<file path="src/rtl/uart_resp_framer_if.sv">
// Signal bundle linking the command path, the response framer and the byte transmitter.
interface uart_resp_framer_if #(
    parameter int NUM_CHANNELS = 3
);
    logic                    resp_req;
    logic [7:0]              resp_func;
    logic [7:0]              resp_ch;
    logic [NUM_CHANNELS-1:0] pwm_busy;
    logic [NUM_CHANNELS-1:0] pwm_valid;
    logic                    tx_busy;
    logic                    tx_en;
    logic [7:0]              tx_data;
    logic                    resp_busy;
    logic                    resp_done;
    logic                    resp_drop;
    logic                    resp_err;

    modport slave (
        input  resp_req, resp_func, resp_ch, pwm_busy, pwm_valid, tx_busy,
        output tx_en, tx_data, resp_busy, resp_done, resp_drop, resp_err
    );

    modport master (
        output resp_req, resp_func, resp_ch, pwm_busy, pwm_valid, tx_busy,
        input  tx_en, tx_data, resp_busy, resp_done, resp_drop, resp_err
    );
endinterface

</file>
<file path="src/rtl/uart_resp_framer.sv">
// Snapshots channel status and streams an 8-byte status frame
// (sync, echo, status, sequence, checksum) to a byte-level UART transmitter.
module uart_resp_framer #(
    parameter int _NUM_CHANNELS = 3,
    parameter int _TX_TIMEOUT   = 16
) (
    input  logic              clk_50M,
    input  logic              rst_n,
    uart_resp_framer_if.slave bus
);

    typedef enum logic [2:0] {
        ST_IDLE,
        ST_LOAD,
        ST_SEND,
        ST_WAIT_HI,
        ST_WAIT_LO
    } state_e;

    state_e     state_q, state_d;
    logic [2:0] idx_q, idx_d;
    logic [7:0] to_cnt_q, to_cnt_d;
    logic [7:0] seq_q, seq_d;
    logic [7:0] func_q, func_d;
    logic [7:0] ch_q, ch_d;
    logic [7:0] busy_snap_q, busy_snap_d;
    logic [7:0] valid_snap_q, valid_snap_d;
    logic       pend_full_q, pend_full_d;
    logic [7:0] pend_func_q, pend_func_d;
    logic [7:0] pend_ch_q, pend_ch_d;
    logic       tx_en_q, tx_en_d;
    logic [7:0] tx_data_q, tx_data_d;
    logic       done_q, done_d;
    logic       drop_q, drop_d;
    logic       err_q, err_d;

    logic [7:0] pwm_busy_ext;
    logic [7:0] pwm_valid_ext;
    logic [7:0] checksum;
    logic       timeout_hit;

    always_comb begin
        pwm_busy_ext                      = '0;
        pwm_valid_ext                     = '0;
        pwm_busy_ext[_NUM_CHANNELS-1:0]  = bus.pwm_busy;
        pwm_valid_ext[_NUM_CHANNELS-1:0] = bus.pwm_valid;
    end

    // seq only moves when a frame completes, so its live value is already a stable snapshot.
    assign checksum = func_q + ch_q + busy_snap_q + valid_snap_q + seq_q;

    // The counter starts one cycle after tx_en, so this lands resp_err _TX_TIMEOUT cycles after it.
    assign timeout_hit = (to_cnt_q == 8'(_TX_TIMEOUT - 2));

    always_ff @(posedge clk_50M or negedge rst_n) begin
        if (!rst_n) begin
            state_q <= ST_IDLE;
        end else begin
            state_q <= state_d;
        end
    end

    always_comb begin
        state_d = state_q;
        case (state_q)
            ST_IDLE:    if (bus.resp_req || pend_full_q) state_d = ST_LOAD;
            ST_LOAD:    state_d = ST_SEND;
            ST_SEND:    if (tx_en_q) state_d = ST_WAIT_HI;
            ST_WAIT_HI: begin
                if (bus.tx_busy)      state_d = ST_WAIT_LO;
                else if (timeout_hit) state_d = ST_IDLE;
            end
            ST_WAIT_LO: begin
                if (!bus.tx_busy) state_d = (idx_q == 3'd7) ? ST_IDLE : ST_SEND;
            end
            default:    state_d = ST_IDLE;
        endcase
    end

    always_comb begin
        // NOTE: every _d gets its hold value first so no path through this block infers a latch.
        idx_d        = idx_q;
        to_cnt_d     = to_cnt_q;
        seq_d        = seq_q;
        func_d       = func_q;
        ch_d         = ch_q;
        busy_snap_d  = busy_snap_q;
        valid_snap_d = valid_snap_q;
        pend_full_d  = pend_full_q;
        pend_func_d  = pend_func_q;
        pend_ch_d    = pend_ch_q;
        tx_en_d      = 1'b0;
        tx_data_d    = tx_data_q;
        done_d       = 1'b0;
        drop_d       = 1'b0;
        err_d        = 1'b0;

        case (state_q)
            ST_IDLE: begin
                if (pend_full_q) begin
                    func_d = pend_func_q;
                    ch_d   = pend_ch_q;
                end else if (bus.resp_req) begin
                    func_d = bus.resp_func;
                    ch_d   = bus.resp_ch;
                end
            end
            ST_LOAD: begin
                idx_d        = 3'd0;
                busy_snap_d  = pwm_busy_ext;
                valid_snap_d = pwm_valid_ext;
                tx_en_d      = !bus.tx_busy;
            end
            ST_SEND: begin
                // tx_en is looked ahead one cycle so it is high while SEND is current.
                if (tx_en_q) to_cnt_d = '0;
                else         tx_en_d  = !bus.tx_busy;
            end
            ST_WAIT_HI: begin
                to_cnt_d = to_cnt_q + 8'd1;
                err_d    = !bus.tx_busy && timeout_hit;
            end
            ST_WAIT_LO: begin
                if (!bus.tx_busy) begin
                    if (idx_q == 3'd7) begin
                        done_d = 1'b1;
                        seq_d  = seq_q + 8'd1;
                    end else begin
                        idx_d   = idx_q + 3'd1;
                        tx_en_d = 1'b1;
                    end
                end
            end
            default: ;
        endcase

        // A pending request leaves the slot as IDLE starts serving it; a new request may refill it.
        if (state_q == ST_IDLE && pend_full_q) pend_full_d = 1'b0;
        if (bus.resp_req && (state_q != ST_IDLE || pend_full_q)) begin
            if (!pend_full_q || state_q == ST_IDLE) begin
                pend_full_d = 1'b1;
                pend_func_d = bus.resp_func;
                pend_ch_d   = bus.resp_ch;
            end else begin
                drop_d = 1'b1;
            end
        end

        if (tx_en_d) begin
            case (idx_d)
                3'd0:    tx_data_d = 8'h55;
                3'd1:    tx_data_d = 8'hAA;
                3'd2:    tx_data_d = func_q;
                3'd3:    tx_data_d = ch_q;
                3'd4:    tx_data_d = busy_snap_q;
                3'd5:    tx_data_d = valid_snap_q;
                3'd6:    tx_data_d = seq_q;
                default: tx_data_d = checksum;
            endcase
        end
    end

    always_ff @(posedge clk_50M or negedge rst_n) begin
        if (!rst_n) begin
            idx_q        <= '0;
            to_cnt_q     <= '0;
            seq_q        <= '0;
            func_q       <= '0;
            ch_q         <= '0;
            busy_snap_q  <= '0;
            valid_snap_q <= '0;
            pend_full_q  <= 1'b0;
            pend_func_q  <= '0;
            pend_ch_q    <= '0;
            tx_en_q      <= 1'b0;
            tx_data_q    <= '0;
            done_q       <= 1'b0;
            drop_q       <= 1'b0;
            err_q        <= 1'b0;
        end else begin
            // NOTE: non-blocking so every register updates from the values present before the edge.
            idx_q        <= idx_d;
            to_cnt_q     <= to_cnt_d;
            seq_q        <= seq_d;
            func_q       <= func_d;
            ch_q         <= ch_d;
            busy_snap_q  <= busy_snap_d;
            valid_snap_q <= valid_snap_d;
            pend_full_q  <= pend_full_d;
            pend_func_q  <= pend_func_d;
            pend_ch_q    <= pend_ch_d;
            tx_en_q      <= tx_en_d;
            tx_data_q    <= tx_data_d;
            done_q       <= done_d;
            drop_q       <= drop_d;
            err_q        <= err_d;
        end
    end

    assign bus.tx_en     = tx_en_q;
    assign bus.tx_data   = tx_data_q;
    assign bus.resp_busy = (state_q != ST_IDLE) || pend_full_q;
    assign bus.resp_done = done_q;
    assign bus.resp_drop = drop_q;
    assign bus.resp_err  = err_q;

endmodule

</file>
<file path="src/flat_wrapper.sv">
// flat-port wrapper written by rule: the top's interface ports become plain ports
module uart_resp_framer_flat 
#(
    parameter int _NUM_CHANNELS = 3,
    parameter int _TX_TIMEOUT   = 16
)
  (clk_50M, rst_n, bus_resp_req, bus_resp_func, bus_resp_ch, bus_pwm_busy, bus_pwm_valid, bus_tx_busy, bus_tx_en, bus_tx_data, bus_resp_busy, bus_resp_done, bus_resp_drop, bus_resp_err);
  uart_resp_framer_if #(.NUM_CHANNELS(3)) bus_i ();
  input  logic clk_50M;
  input  logic rst_n;
  input wire logic [$bits(bus_i.resp_req)-1:0] bus_resp_req;
  input wire logic [$bits(bus_i.resp_func)-1:0] bus_resp_func;
  input wire logic [$bits(bus_i.resp_ch)-1:0] bus_resp_ch;
  input wire logic [$bits(bus_i.pwm_busy)-1:0] bus_pwm_busy;
  input wire logic [$bits(bus_i.pwm_valid)-1:0] bus_pwm_valid;
  input wire logic [$bits(bus_i.tx_busy)-1:0] bus_tx_busy;
  output wire logic [$bits(bus_i.tx_en)-1:0] bus_tx_en;
  output wire logic [$bits(bus_i.tx_data)-1:0] bus_tx_data;
  output wire logic [$bits(bus_i.resp_busy)-1:0] bus_resp_busy;
  output wire logic [$bits(bus_i.resp_done)-1:0] bus_resp_done;
  output wire logic [$bits(bus_i.resp_drop)-1:0] bus_resp_drop;
  output wire logic [$bits(bus_i.resp_err)-1:0] bus_resp_err;
  assign bus_i.resp_req = bus_resp_req;
  assign bus_i.resp_func = bus_resp_func;
  assign bus_i.resp_ch = bus_resp_ch;
  assign bus_i.pwm_busy = bus_pwm_busy;
  assign bus_i.pwm_valid = bus_pwm_valid;
  assign bus_i.tx_busy = bus_tx_busy;
  assign bus_tx_en = bus_i.tx_en;
  assign bus_tx_data = bus_i.tx_data;
  assign bus_resp_busy = bus_i.resp_busy;
  assign bus_resp_done = bus_i.resp_done;
  assign bus_resp_drop = bus_i.resp_drop;
  assign bus_resp_err = bus_i.resp_err;
  uart_resp_framer #(._NUM_CHANNELS(_NUM_CHANNELS), ._TX_TIMEOUT(_TX_TIMEOUT)) u_core (.clk_50M(clk_50M), .rst_n(rst_n), .bus(bus_i));
endmodule
</file>
<file path="config.mk">
export PLATFORM = ihp-sg13g2
export DESIGN_NAME = uart_resp_framer_flat
export DESIGN_NICKNAME = d
export VERILOG_FILES = /design/src/rtl/uart_resp_framer_if.sv /design/src/rtl/uart_resp_framer.sv /design/src/flat_wrapper.sv
export SDC_FILE = /design/constraint.sdc
export NUM_CORES = 1
export LEC_CHECK = 0
export BUFFER_PORTS_ARGS = -buffer_cell sg13g2_buf_2
export CORE_MARGIN = 30
export CORE_UTILIZATION = 53
export DETAILED_ROUTE_END_ITERATION = 7
export PLACE_DENSITY = 0.76
export RECOVER_POWER = 25
export SYNTH_ARGS = -nofsm -noshare
export SYNTH_HDL_FRONTEND = slang
export SYNTH_SLANG_ARGS = --single-unit
</file>
<file path="constraint.sdc">
create_clock -name clk_50M -period 2 [get_ports clk_50M]
set_input_delay 0.1 -clock clk_50M [delete_from_list [all_inputs] [get_ports clk_50M]]
set_output_delay 0.1 -clock clk_50M [all_outputs]
set_load 0.005 [all_outputs]
</file>
# Yosys cells after proc, flatten, opt, wreduce, memory -nomap -nowiden
# Index checks and enable logic that the tools add are counted.
[word_totals]
output_inout_bits = 13
inputBits = 26
elab_cells = 88
regBits = 73
[op_classes]
muxes = 30
n_eq_ne = 16
reduce_logical = 18
n_bitwise = 1
add_sub_neg = 7
[op_table]
columns = ["op", "count"]
rows = [
  ["8-bit case mux with 7 select lines", 1],
  ["8-bit two-way mux", 5],
  ["3-bit two-way mux", 7],
  ["8-bit by 1-bit adder with 8-bit output, second input constant", 2],
  ["8-bit by 3-bit adder with 8-bit output", 2],
  ["8-bit adder", 2],
  ["8-bit case mux with 2 select lines", 1],
  ["3-bit equality test, second input constant", 5],
  ["3-bit case mux with 5 select lines", 1],
  ["3-bit by 2-bit equality test with 1-bit output, second input constant", 4],
  ["1-bit two-way mux", 12],
  ["8-bit by 4-bit equality test with 1-bit output, second input constant", 1],
  ["3-bit by 1-bit equality test with 1-bit output, second input constant", 2],
  ["3-bit logical NOT", 2],
  ["3-bit case mux with 2 select lines", 1],
  ["2-bit AND reduction", 3],
  ["2-bit by 1-bit inequality test with 1-bit output, second input constant", 2],
  ["4-bit AND reduction", 1],
  ["2-bit nonzero test", 2],
  ["3-bit by 1-bit adder with 3-bit output, second input constant", 1],
  ["1-bit logical AND", 3],
  ["1-bit logical OR", 3],
  ["3-bit by 2-bit inequality test with 1-bit output, second input constant", 1],
  ["1-bit case mux with 3 select lines", 1],
  ["6 further kinds", 7],
]

# Logic depth before layout (Yosys ltp)
# Gate-level depths: netlist (run 1).
[logic_depth]
depth_word = 6
ltp_mapped = 13
mapped_depth_nobuf = 11

# Least setup slack after synthesis (run 1)
# Ideal clock, no wire load.
[synth_path]
path_type = "flip-flop to flip-flop"
from = "reg u_core.ch_q[2]"
to = "reg u_core.tx_data_q[7] (netlist: u_core.bus.tx_data[7])"
path_buffers = 2
path_stages_with_launch = 13
synth_period_minus_slack_ns = 1.740
arrival_time_ns = 1.618
slack_ns = 0.260
setup_time_ns = 0.122
cell_sequence = "dfrbpq_1 -> buf_16 -> xor2_1 -> xnor2_1 -> xnor2_1 -> a21o_1 -> mux2_2 -> buf_8 -> a21oi_1 -> o21ai_1 -> nand4_1 -> or4_1 -> nand3b_1"
[synth_between]
elab_chain_len = 5
[synth_lines]
columns = ["item", "line", "text"]
rows = [
  ["start, declared", "uart_resp_framer.sv:25", "logic [7:0] ch_q, ch_d;"],
  ["start signal, assigned", "uart_resp_framer.sv:186", "ch_q <= ch_d;"],
  ["8-bit adder", "uart_resp_framer.sv:50", "assign checksum = func_q + ch_q + busy_snap_q + valid_snap_q + seq_q;"],
  ["8-bit by 3-bit adder with 8-bit output (2 in series)", "uart_resp_framer.sv:50", ""],
  ["8-bit adder", "uart_resp_framer.sv:50", ""],
  ["8-bit case mux with 7 select lines", "uart_resp_framer.sv:150", "case (idx_d)"],
  ["end signal, assigned", "uart_resp_framer.sv:193", "tx_data_q <= tx_data_d;"],
  ["end, declared", "uart_resp_framer.sv:32", "logic [7:0] tx_data_q, tx_data_d;"],
]
# Every way passes these cells.
# A chain may end at the register's enable or synchronous reset.

# Worst setup path after layout (run 1)
[layout_path]
from = "reg u_core.ch_q[1]"
to = "reg u_core.tx_data_q[7] (netlist: u_core.bus.tx_data[7])"
# The elaborated chain is that of the path after synthesis.

==> Implementation_results.wiki, run 1 <==
{| class="wikitable"
! Metric !! Value
|-
| CTS Sinks || 73
|-
| H-tree lvl count || 4
|-
| Clock Root Buffer || buf_4
|-
| Final total negative setup slack || 0 ns
|-
| Required arrival time at the worst endpoint || 2.21 ns
|-
| Cell area power density || about 810 mW/mm^2
|-
| Net count after synthesis || 605
|-
| Worst max-slew margin expressed relative to the limit || between 80% and 90%
|-
| Area of the placeable core || 0.0165 sq mm
|-
| Post-DP HPWL || 12,500 um
|-
| Post-synthesis cell area || 0.00880 sq mm
|-
| Area post-placement || 0.00903 sq mm
|-
| I/O pin count || 39
|-
| Clock-pin transition on the worst setup and hold timing paths || approximately 0.040 ns
|-
| Post-route core utilization || 60.2%
|-
| Total setup violations reported at the end of the flow || 0
|-
| Type of element capturing the critical path || flop
|-
| Starting Density || 53.4%
|-
| Via count of the first global-routing pass || 4,304
|-
| Slew Viols, Final || 0
|-
| Launching element type of the critical path || flop
|-
| Tap cells || 0
|-
| Achievable clock frequency || roughly 0.53 GHz
|-
| Crit-path max FO || 8
|-
| Mean area per synthesized cell || 15.2 sq um
|-
| Clock skew || approximately 0.005 ns
|-
| Drt total wl || 16,500 um
|-
| Peak ir drop on the vdd network || 19.7 mV
|-
| Number of distinct library cell variants in the gate-level netlist after synthesis || 38
|-
| Part of the cycle the worst path needs || 94.4%
|-
| Final instance area || 0.00991 sq mm
|-
| Global routing usage summed across all routing layers || 6.23%
|-
| Number of buffers inserted by port buffering || 38
|-
| Worst-skew pair later-pin latency || 0.33 ns
|-
| Proportion of layout cells with a drive suffix above 1 || 9.85%
|-
| Violated checks || max-fanout violations
|-
| Maximum number of pins on one net before global-route repair || 17
|-
| Post-synthesis sequential area ratio || 40.6%
|-
| Sum of Metal3 wire segment lengths after detailed routing || a little over 7000 um
|-
| Number of DRC violations after detailed-routing iteration 0 || 281
|-
| Number of max-fanout violations in the final report || 1
|-
| Number of iterations in the first detailed-routing pass || 5
|-
| Worst setup path category || flop to flop
|-
| Leakage power of the design || 470 nW
|-
| Run status || finished, violations left
|-
| Number of nets at the end of the flow || 701
|-
| Die width || 189 um
|-
| Post-route total power || 8.05 mW
|-
| CTS tree || done
|-
| Worst min path class || input port to flop
|-
| Max-cap violation count || 0
|-
| Synth-to-layout area growth || 12.6%
|-
| Drt wl/cell || 24.2 um
|-
| Post-layout minimum cycle time || roughly 1.9 ns
|-
| Die Height || 189 um
|-
| Row cnt || 34
|-
| Fin Hold WS || between 0.2 and 0.3 ns
|-
| Total clock buffers created by CTS || 17
|-
| Number of storage elements in the synthesis netlist || 73
|-
| FILL cells || 878
|-
| Cell count after synthesis || 579
|-
| Gpl congestion || ~0.51
|-
| Total via count after detailed routing || 4,420
|-
| Worst EP arrival || around 2.1 ns
|-
| Metal2 wire length || 8530 um
|-
| Antenna diode count || 0
|-
| Final Hold Viols || 0
|-
| Number of warnings issued by yosys || 1
|-
| Die area || between 0.03 and 0.04 sq mm
|-
| Antenna viol nets, final || 0
|-
| Initial antenna violation count || 0
|-
| Routed length on Metal4 || 789 um
|-
| Wire length of the first global-routing pass || 26,500 um
|-
| Max Buffers Root-to-Sink || 2
|-
| Residual DRC count || 0
|-
| Via count normalized by instance count || 6.50
|-
| Gr ovfl total || 0
|-
| Transition at the pin with the smallest max-transition slack || between 0.4 and 0.5 ns
|}
## area by class of cell
cell class | instances | area (sq um) | area share, %
multi-input combinational | 437 | 4590 | 46.3
sequential | 73 | 3580 | 36.1
timing repair buffer | 120 | 1160 | 11.7
clock buffer | 17 | 392 | 3.96
inverter | 26 | 151 | 1.52
clock inverter | 7 | 38.1 | 0.385
## timing repair
action	4_1_cts	5_1_grt
resized for setup	0	3
setup buffers	0	6
endpoints found under the hold margin	29	0
hold buffers	25	0
endpoints found under the setup margin	0	4
## critical path, cell delays in order, from the launching register on
cell,delay (ns)
dfrbpq_2,0.23
xnor2_1,0.15
buf_1,0.11
xnor2_1,0.10
buf_1,0.12
nand3_1,0.07
nand4_1,0.18
nand2_2,0.13
a21oi_1,0.08
o21ai_1,0.17
nand4_1,0.17
buf_1,0.11
nand4_1,0.06
nand3b_1,0.08
## through the flow
stage,cells,setup slack [ns]
global route,680,-0.00132
CTS,674,0.0528
global placement,625,0.240
floorplan,579,0.260
detailed placement,625,0.106
finish,680,0.112
## worst paths after layout
path / start / to / slack [ns] / depth (start not counted)
min in group asynchronous: rst_n / u_core.pend_func_q[6] / 0.44 / 2
worst max register to register: u_core.ch_q[1] / u_core.bus.tx_data[7] / 0.11 / 13
worst min-delay path: bus_tx_busy / u_core.bus.resp_err / 0.29 / 3
worst min register to register: u_core.bus.tx_data[1] / u_core.bus.tx_data[1] / 0.29 / 2
max in group asynchronous: rst_n / u_core.to_cnt_q[2] / 0.78 / 5
worst max-delay path: u_core.ch_q[1] / u_core.bus.tx_data[7] / 0.11 / 13
## placed cells by master (no fill, tap or decap), types with 12 or more instances in the layout
cell type      count
nand3_1           20
dlygate4sd3_1     25
nand2b_1          14
o21ai_1           45
inv_1             30
nand2_1           49
dfrbpq_1          71
a22oi_1           18
a221oi_1          12
a21o_1            15
nor2b_1           19
nor2_1            50
xnor2_1           39
buf_1             60
a21oi_1           57
buf_2             35
and2_1            12
mux2_1            29
buf_8             16
## cells in the mapped netlist, drive strengths merged
master	n	area (sq um)
a22oi	18	195
mux2	32	586
and3	6	76.2
nor2b	19	172
a221oi	12	174
o21ai	45	408
xnor2	39	566
nor3	11	99.8
or4	2	30.8
nand4	7	76.2
nand2	50	367
nand3b	1	12.7
inv	26	151
buf	43	492
nand3	20	181
and2	12	109
nor2	51	370
or3	3	38.1
a21oi	58	532
and4	2	29.0
nor4	4	54.4
dfrbpq	73	3580
or2	9	85.3
a21o	15	191
xor2	7	102
nand2b	14	127
## kinds of logic after synthesis
family / after synthesis / synth area share [%]
compound gates: 148 / 17.0
flops: 73 / 40.6
xor+xnor: 46 / 7.59
simple gates: 211 / 20.8
buf+inv: 69 / 7.30
mux: 32 / 6.66
## per-layer routing
metal	track usage (%)	part of all wire [%]
Metal5	0	0.024
Metal4	0.0863	4.8
Metal3	9.69	43
Metal2	15.8	52
## registers in the layout, indices dropped and copies added (netlist names)
signal                cells
u_core.state_q            3
u_core.to_cnt_q           8
u_core.pend_func_q        8
u_core.bus.tx_data        8
u_core.func_q             8
u_core.bus.resp_err       1
u_core.ch_q               8
u_core.valid_snap_q       3
u_core.pend_ch_q          8
u_core.bus.tx_en          1
u_core.idx_q              3
u_core.seq_q              8
u_core.bus.resp_done      1
u_core.busy_snap_q        3
u_core.pend_full_q        1
u_core.bus.resp_drop      1
## power breakdown
part,internal [mW],switching (mW)
Combinational,1.79,2.13
Sequential,2.76,0.349
Clock,0.613,0.409
Total,5.16,2.89
Note: power is estimated with default switching activity, not from simulation.
==> run 2: changes to the inputs <==
Settings changed: PLACE_DENSITY 0.76 to 0.79.
Clock period 2 ns to 1.7 ns, I/O delays scaled along.
==> run 2 against run 1 <==
Effect of this change: the flow finishes with violations (max-fanout violations, negative setup slack); cell area is 4.0% higher; cell count rose by 6.5%; global-route usage increased by 0.56 points; critical path depth decreased by 1; non-clock buffer count rose by 44; clock skew up 0.0015 ns.
==> Implementation_results.wiki, run 2 (synthesis gave the netlist of run 1 again) <==
{| class="wikitable"
! Metric !! Value
|-
| Crit-path max FO || 8 (unchanged)
|-
| Number of DRC violations after detailed-routing iteration 0 || 256 (was 281)
|-
| H-tree lvl count || 4 (unchanged)
|-
| Residual DRC count || 0 (unchanged)
|-
| Die Height || 189 um (unchanged)
|-
| Die area || 0.0357 sq mm (unchanged)
|-
| Placed cells || 658 (was 625)
|-
| Drt total wl || 17,700 um (was 16,500 um)
|-
| Initial antenna violation count || 0 (unchanged)
|-
| FILL cells || 802 (was 878)
|-
| Gpl congestion || 0.501 (was 0.510)
|-
| Global routing usage summed across all routing layers || 6.79% (was 6.23%)
|-
| Proportion of layout cells with a drive suffix above 1 || 12.4% (was 9.85%)
|-
| Via count normalized by instance count || 6.41 (was 6.50)
|-
| Post-route core utilization || 62.5% (was 60.2%)
|-
| Register-to-register setup slack || -0.17 ns (was 0.11 ns)
|-
| Number of iterations in the first detailed-routing pass || 4 (was 5)
|-
| Run status || finished, violations left (unchanged)
|-
| Max Buffers Root-to-Sink || 2 (unchanged)
|-
| Clock Root Buffer || buf_4 (unchanged)
|-
| I/O pin count || 39 (unchanged)
|-
| Post-DP HPWL || 13,700 um (was 12,500 um)
|-
| Clock-pin transition on the worst setup and hold timing paths || 0.04 ns (about the same)
|-
| CTS Sinks || 73 (unchanged)
|-
| Violated checks || max-fanout violations, negative setup slack (was max-fanout violations)
|-
| Antenna diode count || 0 (unchanged)
|-
| Gr ovfl total || 0 (unchanged)
|-
| Required arrival time at the worst endpoint || 1.89 ns (was 2.21 ns)
|-
| Number of nets at the end of the flow || 745 (was 701)
|-
| Worst EP arrival || 2.06 ns (was 2.10 ns)
|-
| Type of element capturing the critical path || flop (unchanged)
|-
| Maximum number of pins on one net before global-route repair || 17 (unchanged)
|-
| Area taken by multi-input logic gates || 0.00462 sq mm (was 0.00459 sq mm)
|-
| Area taken by flip-flops and latches || 0.00359 sq mm (was 0.00358 sq mm)
|-
| Total via count after detailed routing || 4,642 (was 4,420)
|-
| Worst min path class || flop to flop (was input port to flop)
|-
| CTS tree || done (unchanged)
|-
| Total setup violations reported at the end of the flow || 4 (was 0)
|-
| Final worst setup slack || -0.172 ns (was 0.112 ns)
|-
| Setup repair after global routing missed its margin || true
|-
| Launching element type of the critical path || flop (unchanged)
|-
| Final Hold Viols || 0 (unchanged)
|-
| Most common library cell in the layout ignoring fill and taps || buf_1 (was dfrbpq_1)
|-
| Clock skew || 0.00662 ns (was 0.00515 ns)
|-
| Row cnt || 34 (unchanged)
|-
| Wire length of the first global-routing pass || 28,700 um (was 26,500 um)
|-
| Top library cells by usage in the layout, fill and taps aside || buf_1 (96), dfrbpq_1 (66), a21oi_1 (56) (was dfrbpq_1 (71), buf_1 (60), a21oi_1 (57))
|-
| Transition at the pin with the smallest max-transition slack || 0.427 ns (was 0.410 ns)
|-
| Synth-to-layout area growth || 17.0% (was 12.6%)
|-
| Starting Density || 53.4% (unchanged)
|-
| Tap cells || 0 (unchanged)
|-
| Final total negative setup slack || -0.426 ns (was 0 ns)
|-
| Part of the cycle the worst path needs || 110% (was 94.4%)
|-
| Number of buffers inserted by port buffering || 38 (unchanged)
|-
| Die width || 189 um (unchanged)
|-
| Worst-skew pair later-pin latency || 0.34 ns (was 0.33 ns)
|-
| Antenna viol nets, final || 0 (unchanged)
|-
| Total clock buffers created by CTS || 17 (unchanged)
|-
| Worst max-slew margin expressed relative to the limit || 83.0% (was 83.6%)
|-
| Area of the placeable core || 0.0165 sq mm (unchanged)
|-
| Via count of the first global-routing pass || 4,552 (was 4,304)
|-
| Worst setup path category || flop to flop (unchanged)
|-
| Final Non-Filler Cells || 724 (was 680)
|-
| Slew Viols, Final || 0 (unchanged)
|-
| Post-layout minimum cycle time || 1.87 ns (was 1.89 ns)
|-
| Drt wl/cell || 24.5 um (was 24.2 um)
|-
| Number of max-fanout violations in the final report || 1 (unchanged)
|-
| Max-cap violation count || 0 (unchanged)
|-
| Achievable clock frequency || 0.534 GHz (was 0.530 GHz)
|}
## run 2: cell types whose count changed in the layout (fill, tap and decap cells not counted), moves of 3 or more
cell | before | now
dfrbpq_2 | 2 | 7
buf_2 | 35 | 40
buf_1 | 60 | 96
buf_4 | 1 | 4
dfrbpq_1 | 71 | 66
## run 2: routing by layer
metal   part of all wire, %  GRT usage [%]  routed length, um
Metal2                   52           17.7               9200
Metal3                   43           10.2               7630
Metal4                  5.0         0.0987                878
Metal5                 0.12              0                 22
## run 2: repair_timing
item / CTS / global route
endpoints found under the hold margin: 29 / 0
resized for setup: 6 / 12
setup buffers: 8 / 11
pin swaps: 13 / 15
hold buffers: 25 / 0
setup endpoints to repair: 5 / 10
## run 2: cell type report
cell class | count | area share (%)
clock buffers | 17 | 3.80
clock inverters | 7 | 0.370
inverters | 26 | 1.48
multi-input cells | 437 | 44.8
flip-flops and latches | 73 | 34.8
repair buffers | 164 | 14.7
## run 2: worst paths after layout
| check | start | endpoint | cells after the start |
|---|---|---|---|
| worst max-delay path | u_core.busy_snap_q[1] | u_core.bus.tx_data[6] | 12 |
| worst min-delay path | u_core.bus.tx_data[4] | u_core.bus.tx_data[4] | 2 |
| worst max register to register | u_core.busy_snap_q[1] | u_core.bus.tx_data[6] | 12 |
| worst min register to register | u_core.bus.tx_data[4] | u_core.bus.tx_data[4] | 2 |
| max in group asynchronous | rst_n | u_core.bus.resp_err | 4 |
| min in group asynchronous | rst_n | u_core.ch_q[1] | 2 |
## run 2: worst max-delay path, cell delays in order, from the launching register on
cell	delay [ns]
dfrbpq_2	0.23
xnor2_1	0.16
xnor2_1	0.12
buf_1	0.10
nand3_1	0.06
nand4_1	0.17
nand2_2	0.14
a21oi_1	0.11
o21ai_1	0.19
buf_1	0.12
nand4_1	0.10
nor2b_1	0.10
a221oi_1	0.14
## run 2: through the flow
stage / hold WS, ns / instance area, sq um / setup slack, ns
after global placement: 0.248 / 9300 / 0.0151
after CTS: 0.263 / 10200 / -0.0711
after floorplan: 0.144 / 8810 / 0.00436
after global routing: 0.252 / 10300 / -0.321
final: 0.282 / 10300 / -0.172
after detailed placement: 0.253 / 9300 / -0.115
Power of run 2 is left out: the tool's default activity adds up to more than one toggle a clock period on the data nets, which glitch-free logic cannot reach.
